===== config.mk =====
export PLATFORM = asap7
export DESIGN_NAME = game_period_sequencer
export DESIGN_NICKNAME = d
export VERILOG_FILES = /design/src/rtl/game_period_sequencer.sv
export SDC_FILE = /design/constraint.sdc
export NUM_CORES = 1
export LEC_CHECK = 0
export ABC_AREA = 1
export BUFFER_PORTS_ARGS = -buffer_cell BUFx2_ASAP7_75t_R
export CORE_ASPECT_RATIO = 1.5
export CORE_MARGIN = 3
export CORE_UTILIZATION = 30
export CORNER = BC
export DETAILED_ROUTE_END_ITERATION = 7
export HOLD_SLACK_MARGIN = 10.0
export PLACE_DENSITY_LB_ADDON = 0.2
export SETUP_SLACK_MARGIN = 40.0
export SLEW_MARGIN = 20
export SYNTH_ARGS = -nofsm -noshare
export SYNTH_HDL_FRONTEND = slang
export SYNTH_SLANG_ARGS = --single-unit
export TNS_END_PERCENT = 30

===== constraint.sdc =====
# times in ps, capacitances in fF
create_clock -name clk -period 225 [get_ports clk]
set_input_delay 33.75 -clock clk [delete_from_list [all_inputs] [get_ports clk]]
set_output_delay 33.75 -clock clk [all_outputs]
set_load 1 [all_outputs]

===== src/rtl/game_period_sequencer.sv =====
// Game period sequencer: run/pause/buzz/break flow across regulation periods.
// Optional overtime periods are enabled with the OVERTIME_EN macro.
module game_period_sequencer #(
  parameter int BREAK_SEC = 120,
  parameter int HALF_SEC  = 600,
  parameter int BUZZ_SEC  = 2
) (
  input  logic       clk,
  input  logic       reset,
  input  logic       tick_1hz,
  input  logic       btn_go,
  input  logic       clock_zero,
  input  logic       score_tie,
  output logic       clock_run,
  output logic       clock_load,
  output logic       team_swap,
  output logic [2:0] period,
  output logic [2:0] state,
  output logic       buzzer,
  output logic [9:0] break_left
);

  // state   | meaning
  // S_IDLE  | waiting for btn_go to start the period
  // S_RUN   | game clock counting down
  // S_PAUSE | game clock stopped by btn_go
  // S_BUZZ  | end-of-period buzzer, BUZZ_SEC ticks
  // S_BREAK | inter-period or halftime break countdown
  // S_OVER  | game finished, only reset leaves
  typedef enum logic [2:0] {
    S_IDLE  = 3'd0,
    S_RUN   = 3'd1,
    S_PAUSE = 3'd2,
    S_BUZZ  = 3'd3,
    S_BREAK = 3'd4,
    S_OVER  = 3'd5
  } state_t;

  localparam int BUZZ_W = (BUZZ_SEC > 1) ? $clog2(BUZZ_SEC + 1) : 1;

  state_t            state_q, state_n;
  logic [2:0]        period_n;
  logic [9:0]        break_n;
  logic [BUZZ_W-1:0] buzz_cnt_q, buzz_cnt_n;
  logic              load_n, swap_n;
  logic              buzz_done;
  logic              break_done;

`ifndef OVERTIME_EN
  logic unused_score_tie;
  assign unused_score_tie = score_tie;
`endif

  assign buzz_done  = tick_1hz && (buzz_cnt_q <= BUZZ_W'(1));
  assign break_done = btn_go || (tick_1hz && (break_left <= 10'd1));
  assign state      = state_q;

  always_comb begin
    state_n    = state_q;
    period_n   = period;
    break_n    = break_left;
    buzz_cnt_n = buzz_cnt_q;
    load_n     = 1'b0;
    swap_n     = 1'b0;
    case (state_q)
      S_IDLE: begin
        if (btn_go) state_n = S_RUN;
      end
      S_RUN: begin
        if (clock_zero) begin
          state_n    = S_BUZZ;
          buzz_cnt_n = BUZZ_W'(BUZZ_SEC);
        end else if (btn_go) begin
          state_n = S_PAUSE;
        end
      end
      S_PAUSE: begin
        if (btn_go) state_n = S_RUN;
      end
      S_BUZZ: begin
        if (buzz_done) begin
          buzz_cnt_n = '0;
          if (period < 3'd4) begin
            state_n = S_BREAK;
            break_n = (period == 3'd2) ? 10'(HALF_SEC) : 10'(BREAK_SEC);
          end else begin
`ifdef OVERTIME_EN
            if (score_tie && (period < 3'd7)) begin
              state_n = S_BREAK;
              break_n = 10'(BREAK_SEC);
            end else begin
              state_n = S_OVER;
            end
`else
            state_n = S_OVER;
`endif
          end
        end else if (tick_1hz) begin
          buzz_cnt_n = buzz_cnt_q - BUZZ_W'(1);
        end
      end
      S_BREAK: begin
        // Skip and final tick share one exit path, so a coincident pair exits once.
        if (break_done) begin
          state_n  = S_IDLE;
          break_n  = '0;
          period_n = (period == 3'd7) ? 3'd7 : period + 3'd1;
          load_n   = 1'b1;
          swap_n   = (period == 3'd2);
        end else if (tick_1hz && (break_left != 10'd0)) begin
          break_n = break_left - 10'd1;
        end
      end
      S_OVER: begin
        state_n = S_OVER;
      end
      default: begin
        state_n = S_IDLE;
      end
    endcase
  end

  always_ff @(posedge clk or negedge reset) begin
    if (!reset) begin
      state_q    <= S_IDLE;
      period     <= 3'd1;
      break_left <= '0;
      buzz_cnt_q <= '0;
      clock_run  <= 1'b0;
      clock_load <= 1'b0;
      team_swap  <= 1'b0;
      buzzer     <= 1'b0;
    end else begin
      state_q    <= state_n;
      period     <= period_n;
      break_left <= break_n;
      buzz_cnt_q <= buzz_cnt_n;
      clock_run  <= (state_n == S_RUN);
      clock_load <= load_n;
      team_swap  <= swap_n;
      buzzer     <= (state_n == S_BUZZ);
    end
  end

endmodule


Word-level counts from Yosys, hierarchy flattened
Cells that the tools add are included.
{"block": "classes", "addsub": 3, "multipliers": 0, "n_div": 0, "n_lt_le_gt_ge": 3, "n_eq_ne": 14, "n_shift": 0, "muxes": 22, "n_bitwise": 0, "reduce_logical": 12}
{"cell": "2-to-1 mux 10 bit", "n": 5}
{"cell": "one-hot mux 10 bit (2 select lines)", "n": 1}
{"cell": "2-to-1 mux 3 bit", "n": 6}
{"cell": "one-hot mux 3 bit (5 select lines)", "n": 1}
{"cell": "equality test 3 x 2 -> 1 bit, second input constant", "n": 4}
{"cell": "less-or-equal comparator 10 x 1 -> 1 bit, second input constant", "n": 1}
{"cell": "nonzero test 10 bit", "n": 1}
{"cell": "subtractor 10 x 1 -> 10 bit, second input constant", "n": 1}
{"cell": "equality test 3 bit, second input constant", "n": 3}
{"cell": "equality test 3 x 1 -> 1 bit, second input constant", "n": 2}
{"cell": "2-to-1 mux 2 bit", "n": 3}
{"cell": "inequality test 2 bit, second input constant", "n": 3}
{"cell": "inequality test 3 bit, second input constant", "n": 2}
{"cell": "2-to-1 mux 1 bit", "n": 5}
{"cell": "one-hot mux 2 bit (2 select lines)", "n": 1}
{"cell": "AND reduction 4 bit", "n": 1}
{"cell": "nonzero test 2 bit", "n": 2}
{"cell": "adder 3 x 1 -> 3 bit, second input constant", "n": 1}
{"cell": "logical AND 1 bit", "n": 3}
{"cell": "logical NOT 3 bit", "n": 1}
{"cell": "< comparator 3 bit, second input constant", "n": 1}
{"cell": "AND reduction 3 bit", "n": 1}
{"cell": "less-or-equal comparator 2 x 1 -> 1 bit, second input constant", "n": 1}
{"cell": "AND reduction 2 bit", "n": 1}
{"cell": "3 further kinds", "n": 3}
{"block": "word_totals", "register_bits": 22, "latch_bits": 0, "ramBits": 0, "rom_bits": 0, "inputBits": 6, "output_inout_bits": 20, "elab_cells": 62, "n_memories": 0}

Logic depth before layout (Yosys ltp)
Gate-level depths: netlist of the first run.
{"block": "logic_depth", "depth_word": 6, "mapped_depth": 8, "mapped_depth_nobuf": 8}

Worst setup path before layout of the first run
OpenSTA, ideal clock, no wires.
{"block": "synth_path", "kind": "register to register", "from": "register state_q[2] (netlist: state[2])", "to": "register break_left[1]", "setup_ps": 15.1, "arrival_ps": 165.2, "setup_slack_ps": 44.7, "path_stages_with_launch": 8, "cell_sequence": "DFFASRHQNx1 -> INVx4 -> NOR3x2 -> NAND2x2 -> NAND2x2 -> INVx5 -> NOR2x2 -> AOI21x1"}
{"block": "synth_via", "elab_chain_len": 3, "elab_cells_between_ends": 8, "classes_between": "5 x eq/ne; 1 x mux; 2 x reduce/logical"}
{"element": "start: declaration", "line": "41", "source": "state_t state_q, state_n;"}
{"element": "start signal: assignment", "line": "134", "source": "state_q <= state_n;"}
{"element": "equality test 3 bit or equality test 3 x 2 -> 1 bit (tied branches)", "line": "65", "source": "case (state_q)"}
{"element": "inequality test 3 bit (no line) (tied with other cells)"}
{"element": "AND reduction 4 bit (no line)"}
{"element": "end signal: assignment", "line": "136", "source": "break_left <= break_n;"}
{"element": "end: declaration", "line": "20", "source": "output logic [9:0] break_left"}
Parallel ways exist; a longest one is shown, timed or not.
A chain may end at the register's enable or synchronous reset.

Worst setup path in the final report of the first run
Same ends and word-level chain as after synthesis.

==> results of run 1 <==
[path summary, 6_finish.rpt]
path / from / endpoint
max: state[2]$_DFF_PN0_ / break_left[1]$_DFFE_PN0P_
min: reset / break_left[2]$_DFFE_PN0P_
max reg2reg: state[2]$_DFF_PN0_ / break_left[1]$_DFFE_PN0P_
min reg2reg: break_left[2]$_DFFE_PN0P_ / break_left[2]$_DFFE_PN0P_
max in group asynchronous: reset / period[0]$_DFFE_PN1P_
min in group clk: clock_zero / state[1]$_DFF_PN0_
[flip-flops by register name (all words and copies together) (netlist names)]
signal,count
team_swap,1
clock_load,1
buzz_cnt_q,2
period,3
buzzer,1
clock_run,1
state,3
break_left,10
[synthesized netlist by cell type]
cell type	n	area (sq um)
AND2x2	5	0.437
AND3x1	5	0.437
AO21x1	4	0.350
AOI21x1	7	0.816
AOI22x1	1	0.146
BUFx6f	2	0.292
DFFASRHQNx1	22	8.34
INVx1	31	1.36
INVx2	2	0.117
INVx4	1	0.0875
INVx5	1	0.102
NAND2x1	28	2.45
NAND2x2	7	1.02
NAND3x1	3	0.481
NOR2x1	14	1.22
NOR2x2	7	1.02
NOR3x1	1	0.160
NOR3x2	1	0.292
OA211x2	1	0.117
OA21x2	6	0.612
OAI21x1	10	1.17
OAI22x1	1	0.146
OR3x2	1	0.102
OR4x1	1	0.102
TIEHIx1	1	0.0437
XOR2x1	1	0.175
XOR2x2	3	0.481
[cells by family (layout without fill, tap and decap cells)]
logic type	Yosys count	in the layout
AND/OR/NAND/NOR	73	74
buffers and inverters	37	92
AO/OA/AOI/OAI	30	30
flip-flops	22	22
XOR/XNOR	4	4
other	1	22
[cell usage in the layout, fill, tap and decap left out, types with 2 or more instances in the layout]
cell type / netlist / routed
OAI21x1: 10 / 10
BUFx3: 0 / 26
BUFx2: 0 / 27
XOR2x2: 3 / 3
AOI21x1: 7 / 7
NOR2x2: 7 / 7
DFFASRHQNx1: 22 / 22
NAND3x1: 3 / 3
NOR2x1: 14 / 14
INVx4: 1 / 2
NAND2x1: 28 / 26
OA21x2: 6 / 6
AND2x2: 5 / 5
AND3x1: 5 / 5
NAND2x2: 7 / 10
INVx2: 2 / 3
BUFx6f: 2 / 3
INVx1: 31 / 29
TIEHIx1: 1 / 22
AO21x1: 4 / 4
[metal layers]
layer,up-vias,track usage (%),part of all wire (%)
M1,639,-,-
M3,34,6.22,57
M5,0,1.31,4.3
M2,842,4.73,33
M4,18,0.956,6.1
M6,0,0,0
M7,-,0,0
[area by class of cell]
class                   count  share of cell area (%)
flip-flops and latches     22                    27.7
well taps                  76                    7.36
clock buffers               4                    1.31
inverters                  35                    5.72
multi-input cells         108                    39.9
tie cells                  22                    3.20
repair buffers             53                    14.8
[stage by stage]
step / setup slack [ps] / util [%]
detailed placement: 28.9 / 37.6
global route: 39.0 / 42.1
finish: 45.9 / 42.1
floorplan: 44.7 / -
global placement: 29.2 / 37.6
CTS: 38.2 / 39.7
[power by group through the flow]
stage                     combinational, mW  clock (mW)  sequential (mW)
after floorplan                       0.463           0            0.273
after global placement                0.542           0            0.294
after detailed placement              0.543           0            0.294
after CTS                             0.601      0.0865            0.279
after global routing                  0.699      0.0921            0.280
final                                 0.659      0.0846            0.276
[what timing repair did]
action                                  4_1_cts  5_1_grt
resized for setup                             2       10
hold buffers                                  1        0
endpoints found under the hold margin        21        0
cloned                                        1        0
pin swaps                                     1        7
endpoints found under the setup margin       13       16
setup buffers                                 9       17
==> results.json, run 1 <==
{
  "die_y_um": 16.5,
  "num_io_pins": 26,
  "yosys.area_share.adder_pct": 0,
  "m2Wirelength_um": 150,
  "hold_path.class": "input port to asynchronous set/reset pin",
  "fmax_mhz": 5580,
  "crit_type": "flop to flop",
  "drc": 0,
  "fp.coreArea_sq_um": 71.5,
  "switching_share_pct": 45.2,
  "cts_max_path_buffers": 2,
  "clk_pin_slew_worst_paths_ps": 28,
  "holdWs_ps": 14.8,
  "finalPower_mw": 1.02,
  "reg2regPathDepth": 7,
  "rsz0062_at_grt": "true",
  "ys_seq_area_share_pct": 37.8,
  "tns_ps": 0,
  "cpPeakStageDelay_ps": 63,
  "status": "complete, no violations",
  "die_x_um": 13.0,
  "worst_slew_pin_slew_ps": 77.5,
  "dieArea_sq_um": 215,
  "viasPerCell": 4.79,
  "h-tree-depth": 1,
  "insertion_delay_ps": 36,
  "cts_sinks": 22,
  "critPathLaunchType": "flop",
  "first_global_vias": 1482,
  "dp_cells": 288,
  "drtPass1Iterations": 4,
  "worst-path-stages": 7,
  "num_antenna_cells": 0,
  "synth-simple-area-share_pct": 35.0,
  "dr_wl_m3_um": 262,
  "seq_area_sq_um": 8.34,
  "relSlewSlack_pct": 75.8,
  "grt.total_usage_pct": 2.74,
  "clock_skew_ps": 3.30,
  "p_sw_mw": 0.461,
  "synth-seq-cells": 22,
  "path_cells": "INVx4 > NOR3x2 > NAND2x2 > NAND2x2 > INVx5 > NOR2x2 > AOI21x1",
  "cts_tree": "built",
  "syn_inst": 167,
  "wirelength_um": 461,
  "synth_compound_area_share_pct": 15.2,
  "area_growth_pct": 36.3,
  "multi_input_area_sq_um": 12.0,
  "ir_worst_vdd_mv": 6.45,
  "p_per_area_nw_per_um2": 33900,
  "rows": 38,
  "yosysWarnings": 1,
  "wl_per_cell_um": 1.44,
  "r2r_setup_slack_ps": 46,
  "yosysUniqueCellTypes": 27,
  "internal_power_mw": 0.559,
  "dpl_cell_area_sq_um": 26.8,
  "port_buffers": 24,
  "antenna_left": 0,
  "synthXorXnorAreaFrac_pct": 2.97,
  "grt_overflow": 0,
  "grt_pass1_wl_um": 744,
  "syn_area_sq_um": 22.1,
  "critPathBufInv": 2,
  "hpwl_um": 370,
  "fin_crit_ps": 179,
  "setup_violations": 0,
  "drv_slew": 0,
  "fin_crit_sh_pct": 79.6,
  "start_util_pct": 30.9,
  "synth_comb_area_leader": "simple AND/OR/NAND/NOR gates",
  "p_comb_share_pct": 64.7,
  "wl_m4_um": 28,
  "p_seq_share_pct": 27.0,
  "synth.avg_cell_area_sq_um": 0.132,
  "finalInstanceArea_sq_um": 30.1,
  "crit_fanout": 5,
  "leakage_nw": 16.7,
  "cp.arrival_ps": 205,
  "pwr-share-clk_pct": 8.3,
  "endpoint_kind": "flop",
  "grt_max_degree": 23,
  "slowest_stage": "DFFASRHQNx1",
  "place_congestion": 0.506,
  "drv_cap": 0,
  "cts_root_buf": "BUFx2",
  "stdcell_count": 320,
  "hold_violations": 0,
  "via_count": 1533,
  "cp.required_ps": 251,
  "cts_buffers": 3,
  "fin_nets": 251,
  "drive_above_1_share_pct": 39.8,
  "drt_iter0_drc": 14,
  "nFillCells": 418,
  "critical_path.top_delay_family": "simple AND/OR/NAND/NOR gates",
  "path_common_cell": "NAND2x2"
}
Power figures use the tool's default switching activity.
==> run 2, diff against run 1 <==
==> constraint.sdc (replaced) <==
# times in ps, capacitances in fF
create_clock -name clk -period 170 [get_ports clk]
set_input_delay 25.5 -clock clk [delete_from_list [all_inputs] [get_ports clk]]
set_output_delay 25.5 -clock clk [all_outputs]
set_load 1 [all_outputs]
==> run 2 against run 1 <==
  * Total power is 46% higher
  * First-iteration DRC count is 29% lower
  * Global-route usage is 0.12 points higher
  * Hold slack better by 2.4 ps
  * Core utilization is 2.9 points higher
  * Design area is 6.8% higher
  * Worst setup slack worse by 55 ps
  * Clock-buffer cell count stayed put
  * Flip-flop and latch count stayed put
  * Non-clock buffer count is 12 higher
  * Largest cell class unchanged
  * Largest power group unchanged
  * Via count is 0.39% higher
  * The run now ends with setup timing unresolved
  * Critical path type is now flop to output pin
  * Critical path depth is 2 lower
==> results.json, run 2 (synthesis gave the netlist of run 1 again) <==
{
  "p_comb_share_pct": 68.3,
  "place_congestion": 0.518,
  "cp.arrival_ps": 153,
  "rows": 38,
  "drc": 0,
  "status": "finished with violations",
  "fin_crit_sh_pct": 105,
  "via_count": 1539,
  "endpoint_kind": "output pin",
  "die_y_um": 16.5,
  "setup_slack_ps": -8.74,
  "internal_power_mw": 0.836,
  "finalInstanceArea_sq_um": 32.1,
  "drtPass1Iterations": 3,
  "largest_register_ffs": 10,
  "final_common_cell": "BUFx3",
  "relSlewSlack_pct": 85.9,
  "grt_max_degree": 13,
  "crit_type": "flop to output pin",
  "cts_max_path_buffers": 2,
  "dpl_cell_area_sq_um": 29.7,
  "dieArea_sq_um": 215,
  "rsz0062_at_grt": "true",
  "nFillCells": 414,
  "fin_nets": 262,
  "num_io_pins": 26,
  "startpoint": "state[1]$_DFF_PN0_",
  "cts_buffers": 3,
  "hold_path.class": "input port to flop",
  "reg2reg_from": "state[1]$_DFF_PN0_",
  "cts_sinks": 22,
  "wl_m4_um": 30,
  "cp.required_ps": 145,
  "largest_register": "break_left",
  "insertion_delay_ps": 36,
  "grt.total_usage_pct": 2.86,
  "port_buffers": 24,
  "viasPerCell": 4.65,
  "area_growth_pct": 45.6,
  "final_util_pct": 45.0,
  "p_seq_share_pct": 24.3,
  "grt_overflow": 0,
  "highest_layer": "M5",
  "cts_tree": "built",
  "num_antenna_cells": 0,
  "ir_worst_vdd_mv": 8.39,
  "crit_fanout": 3,
  "drv_slew": 0,
  "wl_per_cell_um": 1.42,
  "drt_iter0_drc": 10,
  "leakage_nw": 19.3,
  "die_x_um": 13.0,
  "min_from": "clock_zero",
  "wirelength_um": 470,
  "layout_common_cells": "39 x BUFx3, 25 x NAND2x1, 22 x DFFASRHQNx1, 22 x TIEHIx1, 19 x INVx1",
  "cts_root_buf": "BUFx2",
  "p_sw_mw": 0.648,
  "first_global_vias": 1542,
  "fp.coreArea_sq_um": 71.5,
  "clock_skew_ps": 3.22,
  "fmax_mhz": 5590,
  "pwr-share-clk_pct": 7.5,
  "drv_cap": 0,
  "m2Wirelength_um": 150,
  "dr_wl_m3_um": 264,
  "setup_violations": 15,
  "worst_slew_pin_slew_ps": 45.3,
  "antenna_left": 0,
  "fin_crit_ps": 179,
  "violations": "setup timing",
  "h-tree-depth": 1,
  "drive_above_1_share_pct": 47.5,
  "clk_pin_slew_worst_paths_ps": 27,
  "critPathLaunchType": "flop",
  "hpwl_um": 398,
  "hold_violations": 0,
  "switching_share_pct": 43.7,
  "p_per_area_nw_per_um2": 46100,
  "grt_pass1_wl_um": 770,
  "start_util_pct": 30.9
}
run 2: cell count changes in the layout (fill, tap and decap cells not counted), sizes merged:
cell,previous run,this run
NAND2,36,35
BUF,57,69
run 2: critical path: stages (launching register included):
cell,delay (ps)
DFFASRHQNx1,55
BUFx6f,20
BUFx6f,13
INVx4,5
BUFx6f,11
BUFx6f,10
run 2: what timing repair did:
action | 4_1_cts | 5_1_grt
pin swaps | 6 | 6
hold endpoints to repair | 12 | 0
gates resized for setup | 37 | 14
hold buffers | 3 | 0
setup buffers | 2 | 4
endpoints found under the setup margin | 38 | 40
run 2: per-layer routing:
| layer | track usage, % | vias up |
|---|---|---|
| M1 | - | 660 |
| M2 | 4.76 | 822 |
| M3 | 6.66 | 39 |
| M4 | 0.899 | 18 |
| M5 | 1.46 | 0 |
| M6 | 0 | 0 |
| M7 | 0 | - |
run 2: cell type report:
class,count,area (sq um),area share (%)
tie cells,22,0.962,2.99
multi-input cells,107,12.0,37.4
repair buffers,65,6.25,19.5
flip-flops and latches,22,8.34,25.9
well taps,76,2.22,6.89
inverters,35,1.95,6.08
clock buffers,4,0.394,1.22
run 2: power by group through the flow:
stage / combinational (mW) / sequential, mW / clock [mW]
3_5_place_dp: 0.885 / 0.364 / 0
3_3_place_gp: 0.884 / 0.363 / 0
5_1_grt: 1.07 / 0.366 / 0.119
2_1_floorplan: 0.613 / 0.361 / 0
6_report: 1.01 / 0.360 / 0.111
4_1_cts: 0.963 / 0.362 / 0.114
run 2: through the flow:
stage	setup TNS, ps	power [mW]	std cells	hold WS, ps	setup WS (ps)
finish	-61.7	1.48	331	17.2	-8.74
global route	-158	1.56	331	16.5	-14.9
CTS	-79.9	1.44	327	15.5	-9.47
detailed placement	-25.8	1.25	318	30.4	-4.98
global placement	-16.6	1.25	318	30.4	-3.43
floorplan	-25.8	0.974	188	-0.292	-8.62
run 2: path summary, 6_finish.rpt:
| path | to | slack (ps) | cells after the start |
|---|---|---|---|
| worst min register to register | break_left[9]$_DFFE_PN0P_ | 56 | 3 |
| worst max register to register | buzz_cnt_q[0]$_DFFE_PN0P_ | -9 | 8 |
| min in group asynchronous | break_left[4]$_DFFE_PN0P_ | 19 | 4 |
| worst max-delay path | state[1] | -9 | 5 |
| max in group asynchronous | period[0]$_DFFE_PN1P_ | 115 | 4 |
| worst min-delay path | state[1]$_DFF_PN0_ | 17 | 5 |
